<file path="config.mk">
export PLATFORM = asap7
export DESIGN_NAME = arb8_pri_rr
export DESIGN_NICKNAME = d
export VERILOG_FILES = /design/src/rtl/arb8_pri_rr.sv
export SDC_FILE = /design/constraint.sdc
export NUM_CORES = 1
export LEC_CHECK = 0
export BUFFER_PORTS_ARGS = -buffer_cell BUFx2_ASAP7_75t_R
export CAP_MARGIN = 20
export CORE_ASPECT_RATIO = 1.2
export CORE_MARGIN = 1.2
export CORE_UTILIZATION = 50
export CORNER = TC
export CTS_CLUSTER_SIZE = 16
export DETAILED_ROUTE_END_ITERATION = 8
export GPL_ROUTABILITY_DRIVEN = 0
export PLACE_DENSITY = 0.73
export SYNTH_ARGS = -nofsm -noshare
export SYNTH_HDL_FRONTEND = slang
export SYNTH_SLANG_ARGS = --single-unit
</file>
<file path="constraint.sdc">
# times in ps, capacitances in fF
create_clock -name iClk -period 349 [get_ports iClk]
set_input_delay 69.8 -clock iClk [delete_from_list [all_inputs] [get_ports iClk]]
set_output_delay 69.8 -clock iClk [all_outputs]
set_load 5 [all_outputs]
</file>
<file path="src/rtl/arb8_pri_rr.sv">
// Eight-client resource arbiter with active-low requests/enable and an inverted index output.
// Fixed-priority or round-robin selection, bounded hold time, one idle turnaround cycle between grants.
module arb8_pri_rr #(
    parameter int PRI_MODE = 0,
    parameter int MAX_HOLD = 16
) (
    input  logic       iClk,
    input  logic       iRst,
    input  logic [7:0] iReq,
    input  logic       iEI,
    output logic [7:0] oGnt,
    output logic [2:0] oGntIdx,
    output logic       oEO,
    output logic       oTimeout
);

    typedef enum logic [1:0] {
        IDLE  = 2'd0,
        GRANT = 2'd1,
        GAP   = 2'd2
    } state_t;

    localparam logic [7:0] HOLD_LAST    = 8'(MAX_HOLD - 1);
    localparam bit         HOLD_LIMITED = (MAX_HOLD != 0);

    state_t     state;
    logic [2:0] gntIdx;
    logic [2:0] rrPtr;
    logic [7:0] holdCnt;

    logic       winValid;
    logic [2:0] winIdx;
    logic [2:0] cand;
    logic       relHit;
    logic       timeHit;

    // Later loop iterations overwrite earlier ones, so the scan order sets the winner.
    always_comb begin
        winValid = 1'b0;
        winIdx   = 3'd0;
        cand     = 3'd0;
        if (PRI_MODE != 0) begin
            for (int n = 0; n < 8; n++) begin
                if (!iReq[n]) begin
                    winValid = 1'b1;
                    winIdx   = 3'(n);
                end
            end
        end else begin
            // Offset 8 wraps to rrPtr itself: the last grantee is considered last.
            for (int i = 8; i >= 1; i--) begin
                cand = rrPtr + 3'(i);
                if (!iReq[cand]) begin
                    winValid = 1'b1;
                    winIdx   = cand;
                end
            end
        end
    end

    assign relHit  = iReq[gntIdx];
    assign timeHit = HOLD_LIMITED && (holdCnt == HOLD_LAST);

    always_ff @(posedge iClk or posedge iRst) begin
        if (iRst) begin
            state    <= IDLE;
            gntIdx   <= 3'd0;
            rrPtr    <= 3'd7;
            holdCnt  <= 8'd0;
            oGnt     <= 8'hFF;
            oGntIdx  <= 3'b111;
            oEO      <= 1'b0;
            oTimeout <= 1'b0;
        end else begin
            oTimeout <= 1'b0;
            case (state)
                IDLE, GAP: begin
                    if (!iEI && winValid) begin
                        state   <= GRANT;
                        gntIdx  <= winIdx;
                        rrPtr   <= winIdx;
                        holdCnt <= 8'd0;
                        oGnt    <= ~(8'b1 << winIdx);
                        oGntIdx <= ~winIdx;
                        oEO     <= 1'b1;
                    end else begin
                        state <= IDLE;
                    end
                end
                GRANT: begin
                    if (relHit || iEI || timeHit) begin
                        // A release or disable at the same edge takes precedence over preemption.
                        state    <= GAP;
                        holdCnt  <= 8'd0;
                        oGnt     <= 8'hFF;
                        oGntIdx  <= 3'b111;
                        oEO      <= 1'b0;
                        oTimeout <= timeHit && !relHit && !iEI;
                    end else begin
                        holdCnt <= holdCnt + 8'd1;
                    end
                end
                default: begin
                    state   <= IDLE;
                    oGnt    <= 8'hFF;
                    oGntIdx <= 3'b111;
                    oEO     <= 1'b0;
                end
            endcase
        end
    end

endmodule

</file>
Word level (Yosys, flattened, before mapping)
Cells that the tools add are included.
Widths: inputs -> output; s select.

cells by class
  mux-type cells = 51
  order comparisons = 9
  bitwise logic cells = 2
  equality and inequality tests = 5
  reduce and logical (&&, ||, !) cells = 13
  shifts and indexed selects = 1
  $add $sub $neg = 8

operators with widths
  cell                 count
  $lt 3x4->1 const B   9
  $mux 8               4
  $pmux 8 s2           2
  $mux 3               10
  $bmux 1 s3           9
  $mux 1               22
  $add 3x3->3 const B  4
  $add 8x1->8 const B  1
  $eq 8x4->1 const B   1
  $not 8->8            1
  $shl 1x3->8 const A  1
  $add 3x2->3 const B  2
  $pmux 3 s2           1
  $reduce_and 2->1     3
  $ne 2x2->1 const B   2
  $pmux 2 s2           1
  $add 3x1->3 const B  1
  $logic_and 1x1->1    3
  $not 3->3            1
  $eq 2x1->1 const B   1
  $eq 2x2->1 const B   1
  $logic_not 1->1      2
  $logic_not 2->1      1
  $logic_or 1x1->1     2
  other kinds (4)      4

word-level totals
  output and inout port bits = 13
  word-level logic and storage cells = 97
  register bits = 29
  input bits = 11

Longest topological paths before layout
Gate-level depths: netlist of run 1.

  depth in word-level cells = 14
  depth in mapped cells = 11
  depth with buffers taken out = 8

Worst setup path before layout of run 1
Ideal clock, no wire load.

  path kind = reg-to-reg
  start point = register rrPtr[0]
  end point = register oGnt[0]
  stages on the path, launching flop included = 9
  path buffers = 2
  arrival time = 362.1 ps
  path slack = -41.6 ps
  required time = 320.5 ps
  setup time = 28.5 ps
  period minus slack after synthesis = 390.6 ps
  path through = DFFASRHQNx1 -> BUFx2 -> OA211x2 -> OR4x1 -> OR4x2 -> AND3x1 -> BUFx2 -> OA211x2 -> AOI22x1

on the way
  word-level cells in the longest chain between the ends = 14
  elaborated cells between the ends (all ways) = 46
  those cells by class = add/sub: 7; eq/ne: 1; shift: 1; mux: 34; bitwise: 1; reduce/logical: 2

RTL lines
  element                                                 line    source
  from (decl)                                             28      logic [2:0] rrPtr;
  from (signal assigned)                                  81      rrPtr <= winIdx;
  $add 3x3->3 or $bmux 1 s3 (tied branches)               52, 53
  $bmux 1 s3 or $mux 1 (tied branches)                    53      if (!iReq[cand]) begin
  $mux 1 (implied by the code) or $mux 3 (tied branches)  53
  $mux 3 (7 in a row)                                     53
  $shl 1x3->8                                             83      oGnt <= ~(8'b1 << winIdx);
  $not 8->8                                               83
  $mux 8                                                  78      if (!iEI && winValid) begin
  $pmux 8 s2                                              76      case (state)
  to (signal assigned)                                    83
  to (decl)                                               11      output logic [7:0] oGnt,

Parallel ways exist; a longest one is shown, timed or not. The select of a mux whose other input is x is not followed.
A chain may end at the register's enable or synchronous reset.

Final worst setup path of run 1
  start point = register rrPtr[1]
  end point = register oGnt[2]

Same word-level chain as after synthesis.

==> impl_metrics.yaml, run 1 <==
synthesis:
  synthTopCellsByArea: "DFFASRHQNx1 (32%), OA211x2 (8.1%), NAND2x1 (6.3%), INVx1 (4.7%), OR3x1 (4.6%)"
  sequential_fraction_of_the_synthesis_area_pct: 31.9
  synth_largest_area_cell: "DFFASRHQNx1"
  yosysMostFrequentCell: "INVx1"
  syn_area_sq_um: 34.5
  synth_warnings: 1
  synth_common_cells: "INVx1 (37), DFFASRHQNx1 (29), NAND2x1 (25)"
  synth_area_per_cell_sq_um: 0.130
  synth-main-ff-cell: "DFFASRHQNx1"
  netlist.area_leader.share_pct: 31.9
  synth_async_sr_flop_share_pct: 100
  ys_seq_elements: 29
  syn-instance-count: 265
  synth_cell_types: 34
cts:
  cts_tree: "done"
  cts_buffers: 5
  worst_setup_hold_path_clk_slew_ps: 27
  h-tree-depth: 2
  cts_root_cell: "BUFx2"
  cts_num_sinks: 29
  clock_tree.buffer_depth: 2
  worst_skew_pair.late_latency_ps: 49
drt:
  postRouteAntennaNets: 0
  routed_via_density: 6.50
  route.detailed.wl_per_inst_um: 1.62
  wl_um: 714
  m2_length_um: 265
  drc: 0
  m4_wirelength_um: 52
  dr.first_iter.drc_count: 43
  vias_after_detailed_routing: 2858
  drtPass1Iterations: 4
  highest_routing_layer_actually_used: "M5"
  m3RoutedLength_um: 381
global_routing:
  groute.usage.overall_pct: 7.69
  vias_in_the_first_global_route: 2592
  grt_max_degree: 30
  wire_length_of_the_first_global_routing_pass_um: 1170
  globalRoute.totalOverflow: 0
power_and_ir_drop:
  cellPowerDensity_nw_per_um2: 26300
  p_leak_nw: 34.1
  peakVddDrop_mv: 5.95
  power_mw: 1.18
layout:
  fill_cells: 375
  drive_above_1_share_pct: 44.7
  layout-area-overhead-vs-synth_pct: 29.9
  antenna_cells: 0
  finish.utilization_pct: 67.0
  final_nets: 385
  stdcell_count: 440
setup_path:
  critical_path.endpoint_type: "flip-flop"
  setup.worst_path.start_class: "flip-flop"
  crit_top_cell: "OA211x2"
  crit_type: "flip-flop to flip-flop"
  worstReg2RegEnd: "oGnt[2]$_DFFE_PP1P_"
  cpMaxStageDelayCell: "DFFASRHQNx1"
  crit_path_cell_trace: "BUFx3, NAND2x1, OA211x2, OR3x1, AND2x2, AO221x1, AO32x1, OA211x2, AOI22x1"
  slack_of_the_worst_reg_to_reg_path_ps: -40
  ff2ff_path_depth: 9
  cp_data_required_time_ps: 379
  critPathArrivalTime_ps: 419
  reg2reg_from: "rrPtr[1]$_DFFE_PP1P_"
  cpPeakStageDelay_ps: 72
  largest_fanout_of_any_net_on_the_critical_path: 11
timing:
  unrepaired_setup_endpoints_after_global_routing: "yes"
  report.final.setup_viol: 26
  maxClockFrequency_mhz: 2570
  finalCritPeriodShare_pct: 111
  tightestPinTransition_ps: 100
  timing.max_slew.rel_slack_pct: 68.7
  report.final.hold_viol_count: 0
  final.setup.worst_slack_ps: -39.6
  final-max-slew-violation-count: 0
  fin_crit_ps: 389
  finClkSkew_ps: 4.00
  whs_ps: 50.4
place:
  pre_cts_ws_ps: -38.6
  dp.cells: 430
  place.port_buffers: 23
  detailed_place_hpwl_um: 584
floorplanning:
  floorplan.initialDensity_pct: 51.6
  die_w_um: 9.98
  floorplan.die.height_um: 11.5
  i_o_pin_count: 24
  dieArea_sq_um: 115
  core-area_sq_um: 66.9
  placementRows: 33
job:
  cap_viol_max_count: 0
run_status:
  run_status: "complete, but fails checks"
  failing_checks: "setup timing"
worst_hold_path:
  holdCritPathClass: "input pin to async pin"
## sequential cells by signal (all words and copies together), names as in the netlist
| name | flops |
|---|---|
| oGntIdx | 3 |
| gntIdx | 3 |
| oGnt | 8 |
| holdCnt | 8 |
| state | 2 |
| rrPtr | 3 |
| oTimeout | 1 |
| oEO | 1 |
## what timing repair did
item,in CTS,in global routing
resized for setup,7,2
endpoints found under the hold margin,0,0
hold buffers,0,0
pin swaps,6,7
cloned,2,0
setup buffers,1,0
endpoints found under the setup margin,26,27
## area by class of cell
cell class                 instances  area, sq um  area share (%)
clock buffer                       7        0.612            1.37
timing repair buffer              85         7.63            17.0
tap                               66         1.92            4.30
inverter                          37         1.63            3.65
multi-input combinational        187         20.7            46.3
tie                               29         1.27            2.83
sequential                        29         11.0            24.5
## cells in the final DEF, fill, tap and decap left out, types with 2 or more instances in the layout
cell type and instances:
AND2x2 12, AND3x1 5, AND4x1 2, AND5x1 2, AO21x1 12, AO221x1 4, AO22x1 5, AO32x1 3
AOI211x1 4, AOI21x1 4, AOI22x1 9, BUFx2 29, BUFx3 53, BUFx6f 9, DFFASRHQNx1 29, INVx1 36
NAND2x1 25, NOR2x1 4, NOR3x1 2, OA211x2 24, OA21x2 11, OAI21x1 8, OR2x2 10, OR3x1 18
OR4x1 5, TIEHIx1 29, XNOR2x2 5, XOR2x2 4
## worst max path at each step
stage | startpoint | endpoint | cells past startpoint
2_1_floorplan | rrPtr[0]$_DFFE_PP1P_ | oGnt[0]$_DFFE_PP1P_ | 8
3_3_place_gp | rrPtr[1]$_DFFE_PP1P_ | oGnt[0]$_DFFE_PP1P_ | 9
3_5_place_dp | rrPtr[1]$_DFFE_PP1P_ | oGnt[0]$_DFFE_PP1P_ | 9
4_1_cts | rrPtr[1]$_DFFE_PP1P_ | oGnt[2]$_DFFE_PP1P_ | 9
5_1_grt | rrPtr[1]$_DFFE_PP1P_ | oGnt[2]$_DFFE_PP1P_ | 9
6_report | rrPtr[1]$_DFFE_PP1P_ | oGnt[2]$_DFFE_PP1P_ | 9
## layer usage
metal / global-route usage, % / up-vias
M1: - / 1129
M2: 16.8 / 1565
M3: 16.8 / 146
M4: 1.84 / 18
M5: 1.71 / 0
M6: 0 / 0
M7: 0 / -
## logic make-up after synthesis
| family | synth area share, % |
|---|---|
| compound gates | 30.9 |
| flops | 31.9 |
| other cells | 0.127 |
| xor+xnor | 4.19 |
| simple gates | 24.6 |
| buf+inv | 8.29 |
## power by group
part / total, mW / leakage (nW) / internal (mW) / switching, mW
registers: 0.158 / 5.07 / 0.131 / 0.0264
clock network: 0.0582 / 0.648 / 0.0269 / 0.0313
logic: 0.963 / 28.4 / 0.496 / 0.466
total: 1.18 / 34.1 / 0.655 / 0.524
## worst max-delay path: cells and delay by family (launching register included)
family | cells | cell delay [ps]
flip-flops | 1 | 72
AND/OR/NAND/NOR | 3 | 84
AO/OA/AOI/OAI | 5 | 177
buffers and inverters | 1 | 35
## metrics by stage
step	instance area [sq um]	setup TNS, ps
global placement	43.7	-498
CTS	44.7	-548
floorplan	35.9	-350
global route	44.8	-825
finish	44.8	-649
detailed placement	43.7	-613
Power figures use the tool's default switching activity.
==> inputs of run 2 (changes only) <==
--- a/config.mk
+++ b/config.mk
@@ -15,6 +15,7 @@
 export DETAILED_ROUTE_END_ITERATION = 8
 export GPL_ROUTABILITY_DRIVEN = 0
 export PLACE_DENSITY = 0.73
+export SETUP_SLACK_MARGIN = 50.0
 export SYNTH_ARGS = -nofsm -noshare
 export SYNTH_HDL_FRONTEND = slang
 export SYNTH_SLANG_ARGS = --single-unit
==> run 2 against run 1 <==
Compared with the run above:
- the run still ends with setup timing unresolved
- clock skew rose by 2.3 ps
- worst hold slack got worse by 22 ps
- via count decreased by 1.6%
- critical path depth stayed put
- first-iteration DRC count fell by 4.7%
- combinational power is 1% lower
- clock-buffer cell count rose by 1
- global-route usage rose by 0.28 points
- flip-flop and latch count is the same
- clock power grew 29%
- fmax increased by 0.71%
- total power is 0.55% higher
- critical path type unchanged
- critical endpoint unchanged
==> impl_metrics.yaml, run 2 (synthesis results as in run 1) <==
cts:
  clock_tree.buffer_depth: 2
  h-tree-depth: 2
  worst_skew_pair.late_latency_ps: 52
  cts_root_cell: "BUFx2"
  cts_tree: "done"
  cts_num_sinks: 29
  cts_buffers: 5
  worst_setup_hold_path_clk_slew_ps: 32
drt:
  route.detailed.wl_per_inst_um: 1.66
  vias_after_detailed_routing: 2812
  postRouteAntennaNets: 0
  drtPass1Iterations: 3
  drc: 0
  wl_um: 727
  dr.first_iter.drc_count: 41
  routed_via_density: 6.43
floorplanning:
  die_w_um: 9.98
  placementRows: 33
  dieArea_sq_um: 115
  floorplan.initialDensity_pct: 51.6
  floorplan.die.height_um: 11.5
  i_o_pin_count: 24
  core-area_sq_um: 66.9
layout:
  finalInstanceArea_sq_um: 44.9
  antenna_cells: 0
  final_nets: 381
  biggestRegsByFlops: "holdCnt x8, oGnt x8"
  layout_commonest_cell: "BUFx3"
  layout.cells.most_common_list: "BUFx3 (48), INVx1 (36), BUFx2 (29), DFFASRHQNx1 (29), TIEHIx1 (29)"
  drive_above_1_share_pct: 44.5
  layout-area-overhead-vs-synth_pct: 30.2
setup_path:
  cpPeakStageDelay_ps: 76
  worstReg2RegEnd: "oGnt[2]$_DFFE_PP1P_"
  critPathArrivalTime_ps: 417
  slack_of_the_worst_reg_to_reg_path_ps: -37
  largest_fanout_of_any_net_on_the_critical_path: 6
  crit_type: "flip-flop to flip-flop"
  crit_path_cell_trace: "BUFx6f, BUFx6f, OA211x2, OR3x1, AO221x1, AO221x1, AO32x1, OA211x2, AOI22x1"
  critical_path.endpoint_type: "flip-flop"
  ff2ff_path_depth: 9
  setup.worst_path.start_class: "flip-flop"
  path_delay_family: "compound AO/OA/AOI/OAI gates"
  cp_data_required_time_ps: 380
  cpMaxStageDelayCell: "DFFASRHQNx1"
  reg2reg_from: "rrPtr[1]$_DFFE_PP1P_"
  timing.critical_path.buf_inv: 2
power_and_ir_drop:
  cellPowerDensity_nw_per_um2: 26400
  peakVddDrop_mv: 6.24
  power_mw: 1.19
  p_leak_nw: 34.4
place:
  detailed_place_hpwl_um: 588
  place.port_buffers: 23
  placedInstanceArea_sq_um: 42.9
  pre_cts_ws_ps: -38.1
timing:
  finClkSkew_ps: 6.32
  fin_setup_tns_ps: -609
  final.setup.worst_slack_ps: -36.9
  report.final.setup_viol: 25
  fin_crit_ps: 386
  final-max-slew-violation-count: 0
  finalCritPeriodShare_pct: 111
  tightestPinTransition_ps: 84.0
  report.final.hold_viol_count: 0
  timing.max_slew.rel_slack_pct: 73.8
  maxClockFrequency_mhz: 2590
  unrepaired_setup_endpoints_after_global_routing: "yes"
job:
  cap_viol_max_count: 0
global_routing:
  globalRoute.totalOverflow: 0
  vias_in_the_first_global_route: 2661
  grt_max_degree: 13
  groute.usage.overall_pct: 7.96
  wire_length_of_the_first_global_routing_pass_um: 1210
run_status:
  failing_checks: "setup timing"
  run_status: "complete, but fails checks"
worst_hold_path:
  holdCritPathClass: "input pin to async pin"
## run 2: changes by cell type in the layout (fill, tap and decap cells not counted), sizes merged
cell	previous run	this run
AO21	13	14
BUF	92	88
## run 2: where the power goes
part,total (mW),leakage [nW],internal (mW),switching [mW]
clock network,0.0751,1.02,0.0411,0.0339
registers,0.158,5.07,0.131,0.0264
logic,0.952,28.3,0.487,0.465
## run 2: how the worst max path moves through the flow
stage | to | depth (start not counted) | slack [ps] | startpoint
after floorplan | oGnt[0]$_DFFE_PP1P_ | 8 | -31 | rrPtr[0]$_DFFE_PP1P_
after global placement | oGnt[0]$_DFFE_PP1P_ | 9 | -33 | rrPtr[1]$_DFFE_PP1P_
after detailed placement | oGnt[0]$_DFFE_PP1P_ | 9 | -38 | rrPtr[1]$_DFFE_PP1P_
after CTS | oGnt[0]$_DFFE_PP1P_ | 9 | -35 | rrPtr[1]$_DFFE_PP1P_
after global routing | oGnt[0]$_DFFE_PP1P_ | 9 | -46 | rrPtr[1]$_DFFE_PP1P_
final | oGnt[2]$_DFFE_PP1P_ | 9 | -37 | rrPtr[1]$_DFFE_PP1P_
## run 2: repair_timing
action	in CTS	in global routing
endpoints found under the setup margin	27	27
setup buffers	1	2
hold endpoints to repair	0	0
hold buffers	0	0
cloned	3	0
pin swaps	0	18
gates resized for setup	5	12
## run 2: area by class of cell
class	count	area [sq um]
repair buffers	80	7.19
tie cells	29	1.27
well taps	66	1.92
multi-input cells	188	21.0
flip-flops and latches	29	11.0
clock buffers	8	0.846
fillers	360	22.0
inverters	37	1.65
## run 2: stage by stage
| step | cells | hold slack, ps | utilization (%) |
|---|---|---|---|
| after global routing | 437 | 28.6 | 67.1 |
| after detailed placement | 423 | 57.1 | 64.2 |
| after CTS | 435 | 29.9 | 66.1 |
| after floorplan | 293 | 55.1 | - |
| final | 437 | 28.0 | 67.1 |
| after global placement | 423 | 56.7 | 64.2 |
## run 2: routing by layer
metal  vias to the layer above  track usage [%]  wire (um)
M3                         135             17.3        386
M4                          20             1.81         48
M5                           0             2.00         17
M7                           -                0          0
M1                        1124                -          -
M2                        1533             17.3        274
M6                           0                0          0
==> inputs of run 3 (changes only) <==
--- a/config.mk
+++ b/config.mk
@@ -5,9 +5,9 @@
 export SDC_FILE = /design/constraint.sdc
 export NUM_CORES = 1
 export LEC_CHECK = 0
+export ABC_AREA = 0
 export BUFFER_PORTS_ARGS = -buffer_cell BUFx2_ASAP7_75t_R
 export CAP_MARGIN = 20
-export CORE_ASPECT_RATIO = 1.2
 export CORE_MARGIN = 1.2
 export CORE_UTILIZATION = 50
 export CORNER = TC
==> run 3 against run 2 <==
Compared with the run above:
- the run still ends with setup timing unresolved
- via count grew 1.2%
- worst hold slack gained 26 ps
- total power fell by 0.29%
- largest power group unchanged
==> impl_metrics.yaml, run 3 (synthesis results as in run 1) <==
power_and_ir_drop:
  netSwitchingPower_mw: 0.521
  share_clk_of_total_power_pct: 6.7
  peakVddDrop_mv: 6.95
  sequentialPowerShare_pct: 13.1
  power_mw: 1.18
  cellPowerDensity_nw_per_um2: 26500
  power.combinational.fraction_pct: 80.2
  p_int_mw: 0.661
  power_switching_share_pct: 44.1
  p_leak_nw: 34.0
cts:
  cts_num_sinks: 29
  h-tree-depth: 2
  worst_skew_pair.late_latency_ps: 50
  cts_root_cell: "BUFx2"
  cts-resized-gates: 5
  ctsHoldBuffers: 0
  cts_buffers: 5
  postCtsSetupBuffers: 0
  worst_setup_hold_path_clk_slew_ps: 29
  cts_tree: "done"
  clock_tree.buffer_depth: 2
drt:
  vias_after_detailed_routing: 2845
  route.detailed.wl_per_inst_um: 1.58
  drtPass1Iterations: 4
  postRouteAntennaNets: 0
  m3RoutedLength_um: 338
  dr.first_iter.drc_count: 106
  wl_um: 686
  m4_wirelength_um: 61
  drc: 0
  m2_length_um: 273
  routed_via_density: 6.57
layout:
  antenna_cells: 0
  layout.cells.most_common_list: "BUFx3 (54), INVx1 (36), DFFASRHQNx1 (29), TIEHIx1 (29), BUFx2 (28)"
  layout-area-overhead-vs-synth_pct: 29.3
  biggestRegsByFlops: "holdCnt x8, oGnt x8"
  layout_commonest_cell: "BUFx3"
  stdcell_count: 433
  final_nets: 383
  drive_above_1_share_pct: 45.0
  fill_cells: 389
timing:
  finClkSkew_ps: 5.07
  tightestPinTransition_ps: 178
  report.final.hold_viol_count: 0
  finalCritPeriodShare_pct: 112
  final-max-slew-violation-count: 0
  fin_crit_ps: 391
  report.final.setup_viol: 26
  maxClockFrequency_mhz: 2560
  timing.max_slew.rel_slack_pct: 44.5
  final.setup.worst_slack_ps: -42.1
  unrepaired_setup_endpoints_after_global_routing: "yes"
setup_path:
  slack_of_the_worst_reg_to_reg_path_ps: -42
  critical_path.endpoint_type: "flip-flop"
  cp_data_required_time_ps: 381
  critPathArrivalTime_ps: 423
  setup.worst_path.start_class: "flip-flop"
  largest_fanout_of_any_net_on_the_critical_path: 25
  crit_type: "flip-flop to flip-flop"
floorplanning:
  core-area_sq_um: 66.9
  die_w_um: 10.7
  floorplan.initialDensity_pct: 51.5
  dieArea_sq_um: 115
  i_o_pin_count: 24
  floorplan.die.height_um: 10.7
  placementRows: 30
job:
  cap_viol_max_count: 0
place:
  place.port_buffers: 23
  dp.cells: 425
  detailed_place_hpwl_um: 570
global_routing:
  globalRoute.totalOverflow: 0
  wire_length_of_the_first_global_routing_pass_um: 1140
  vias_in_the_first_global_route: 2512
  grt_max_degree: 26
  groute.usage.overall_pct: 7.65
worst_hold_path:
  holdCritPathClass: "input pin to async pin"
run_status:
  failing_checks: "setup timing"
  run_status: "complete, but fails checks"
## run 3: path summary, 6_finish.rpt
check	start	depth (start not counted)	endpoint
hold / removal	iRst	2	oEO$_DFFE_PP0P_
setup / recovery	rrPtr[1]$_DFFE_PP1P_	9	oGnt[0]$_DFFE_PP1P_
hold reg to reg	oGnt[4]$_DFFE_PP1P_	1	oGnt[4]$_DFFE_PP1P_
setup reg to reg	rrPtr[1]$_DFFE_PP1P_	9	oGnt[0]$_DFFE_PP1P_
max in group asynchronous	iRst	3	gntIdx[2]$_DFFE_PP0P_
min in group iClk	oGnt[4]$_DFFE_PP1P_	1	oGnt[4]$_DFFE_PP1P_
## run 3: power groups by stage
stage / clock, mW / sequential [mW] / combinational [mW]
after global routing: 0.0829 / 0.158 / 0.985
final: 0.0792 / 0.155 / 0.947
after global placement: 0 / 0.158 / 0.925
after detailed placement: 0 / 0.158 / 0.932
after floorplan: 0 / 0.157 / 0.689
after CTS: 0.0799 / 0.156 / 0.940
## run 3: area by class of cell
type | count | area (sq um) | share of cell area (%)
Timing Repair Buffer | 83 | 7.25 | 16.3
Tie cell | 29 | 1.27 | 2.85
Clock buffer | 8 | 0.919 | 2.06
Inverter | 37 | 1.63 | 3.66
Sequential cell | 29 | 11.0 | 24.7
Tap cell | 60 | 1.75 | 3.93
Multi-Input combinational cell | 187 | 20.8 | 46.6
## run 3: per-layer routing
layer	GRT usage [%]	part of all wire, %
M2	18.2	40
M3	15.3	49
M4	2.33	8.9
M5	1.19	1.7
M6	0	0
M7	0	0
## run 3: worst max-delay path: stages, from the launching register on
cell and delay (ps):
DFFASRHQNx1 70, BUFx6f 34, NAND2x1 16, OA211x2 42, OR3x1 37, AO221x1 36, AO221x1 30, AO32x1 41
OA211x2 46, AOI22x1 16
## run 3: metrics by stage
step | area [sq um] | util [%] | setup slack (ps) | TNS [ps] | hold slack (ps)
finish | 44.6 | 66.6 | -42.1 | -660 | 54.2
CTS | 44.5 | 66.4 | -37.4 | -590 | 54.1
floorplan | 35.9 | - | -30.6 | -350 | 55.1
detailed placement | 43.4 | 64.9 | -38.2 | -620 | 57.2
global route | 44.6 | 66.6 | -52.8 | -956 | 52.7
global placement | 43.4 | 64.9 | -34.8 | -560 | 56.9
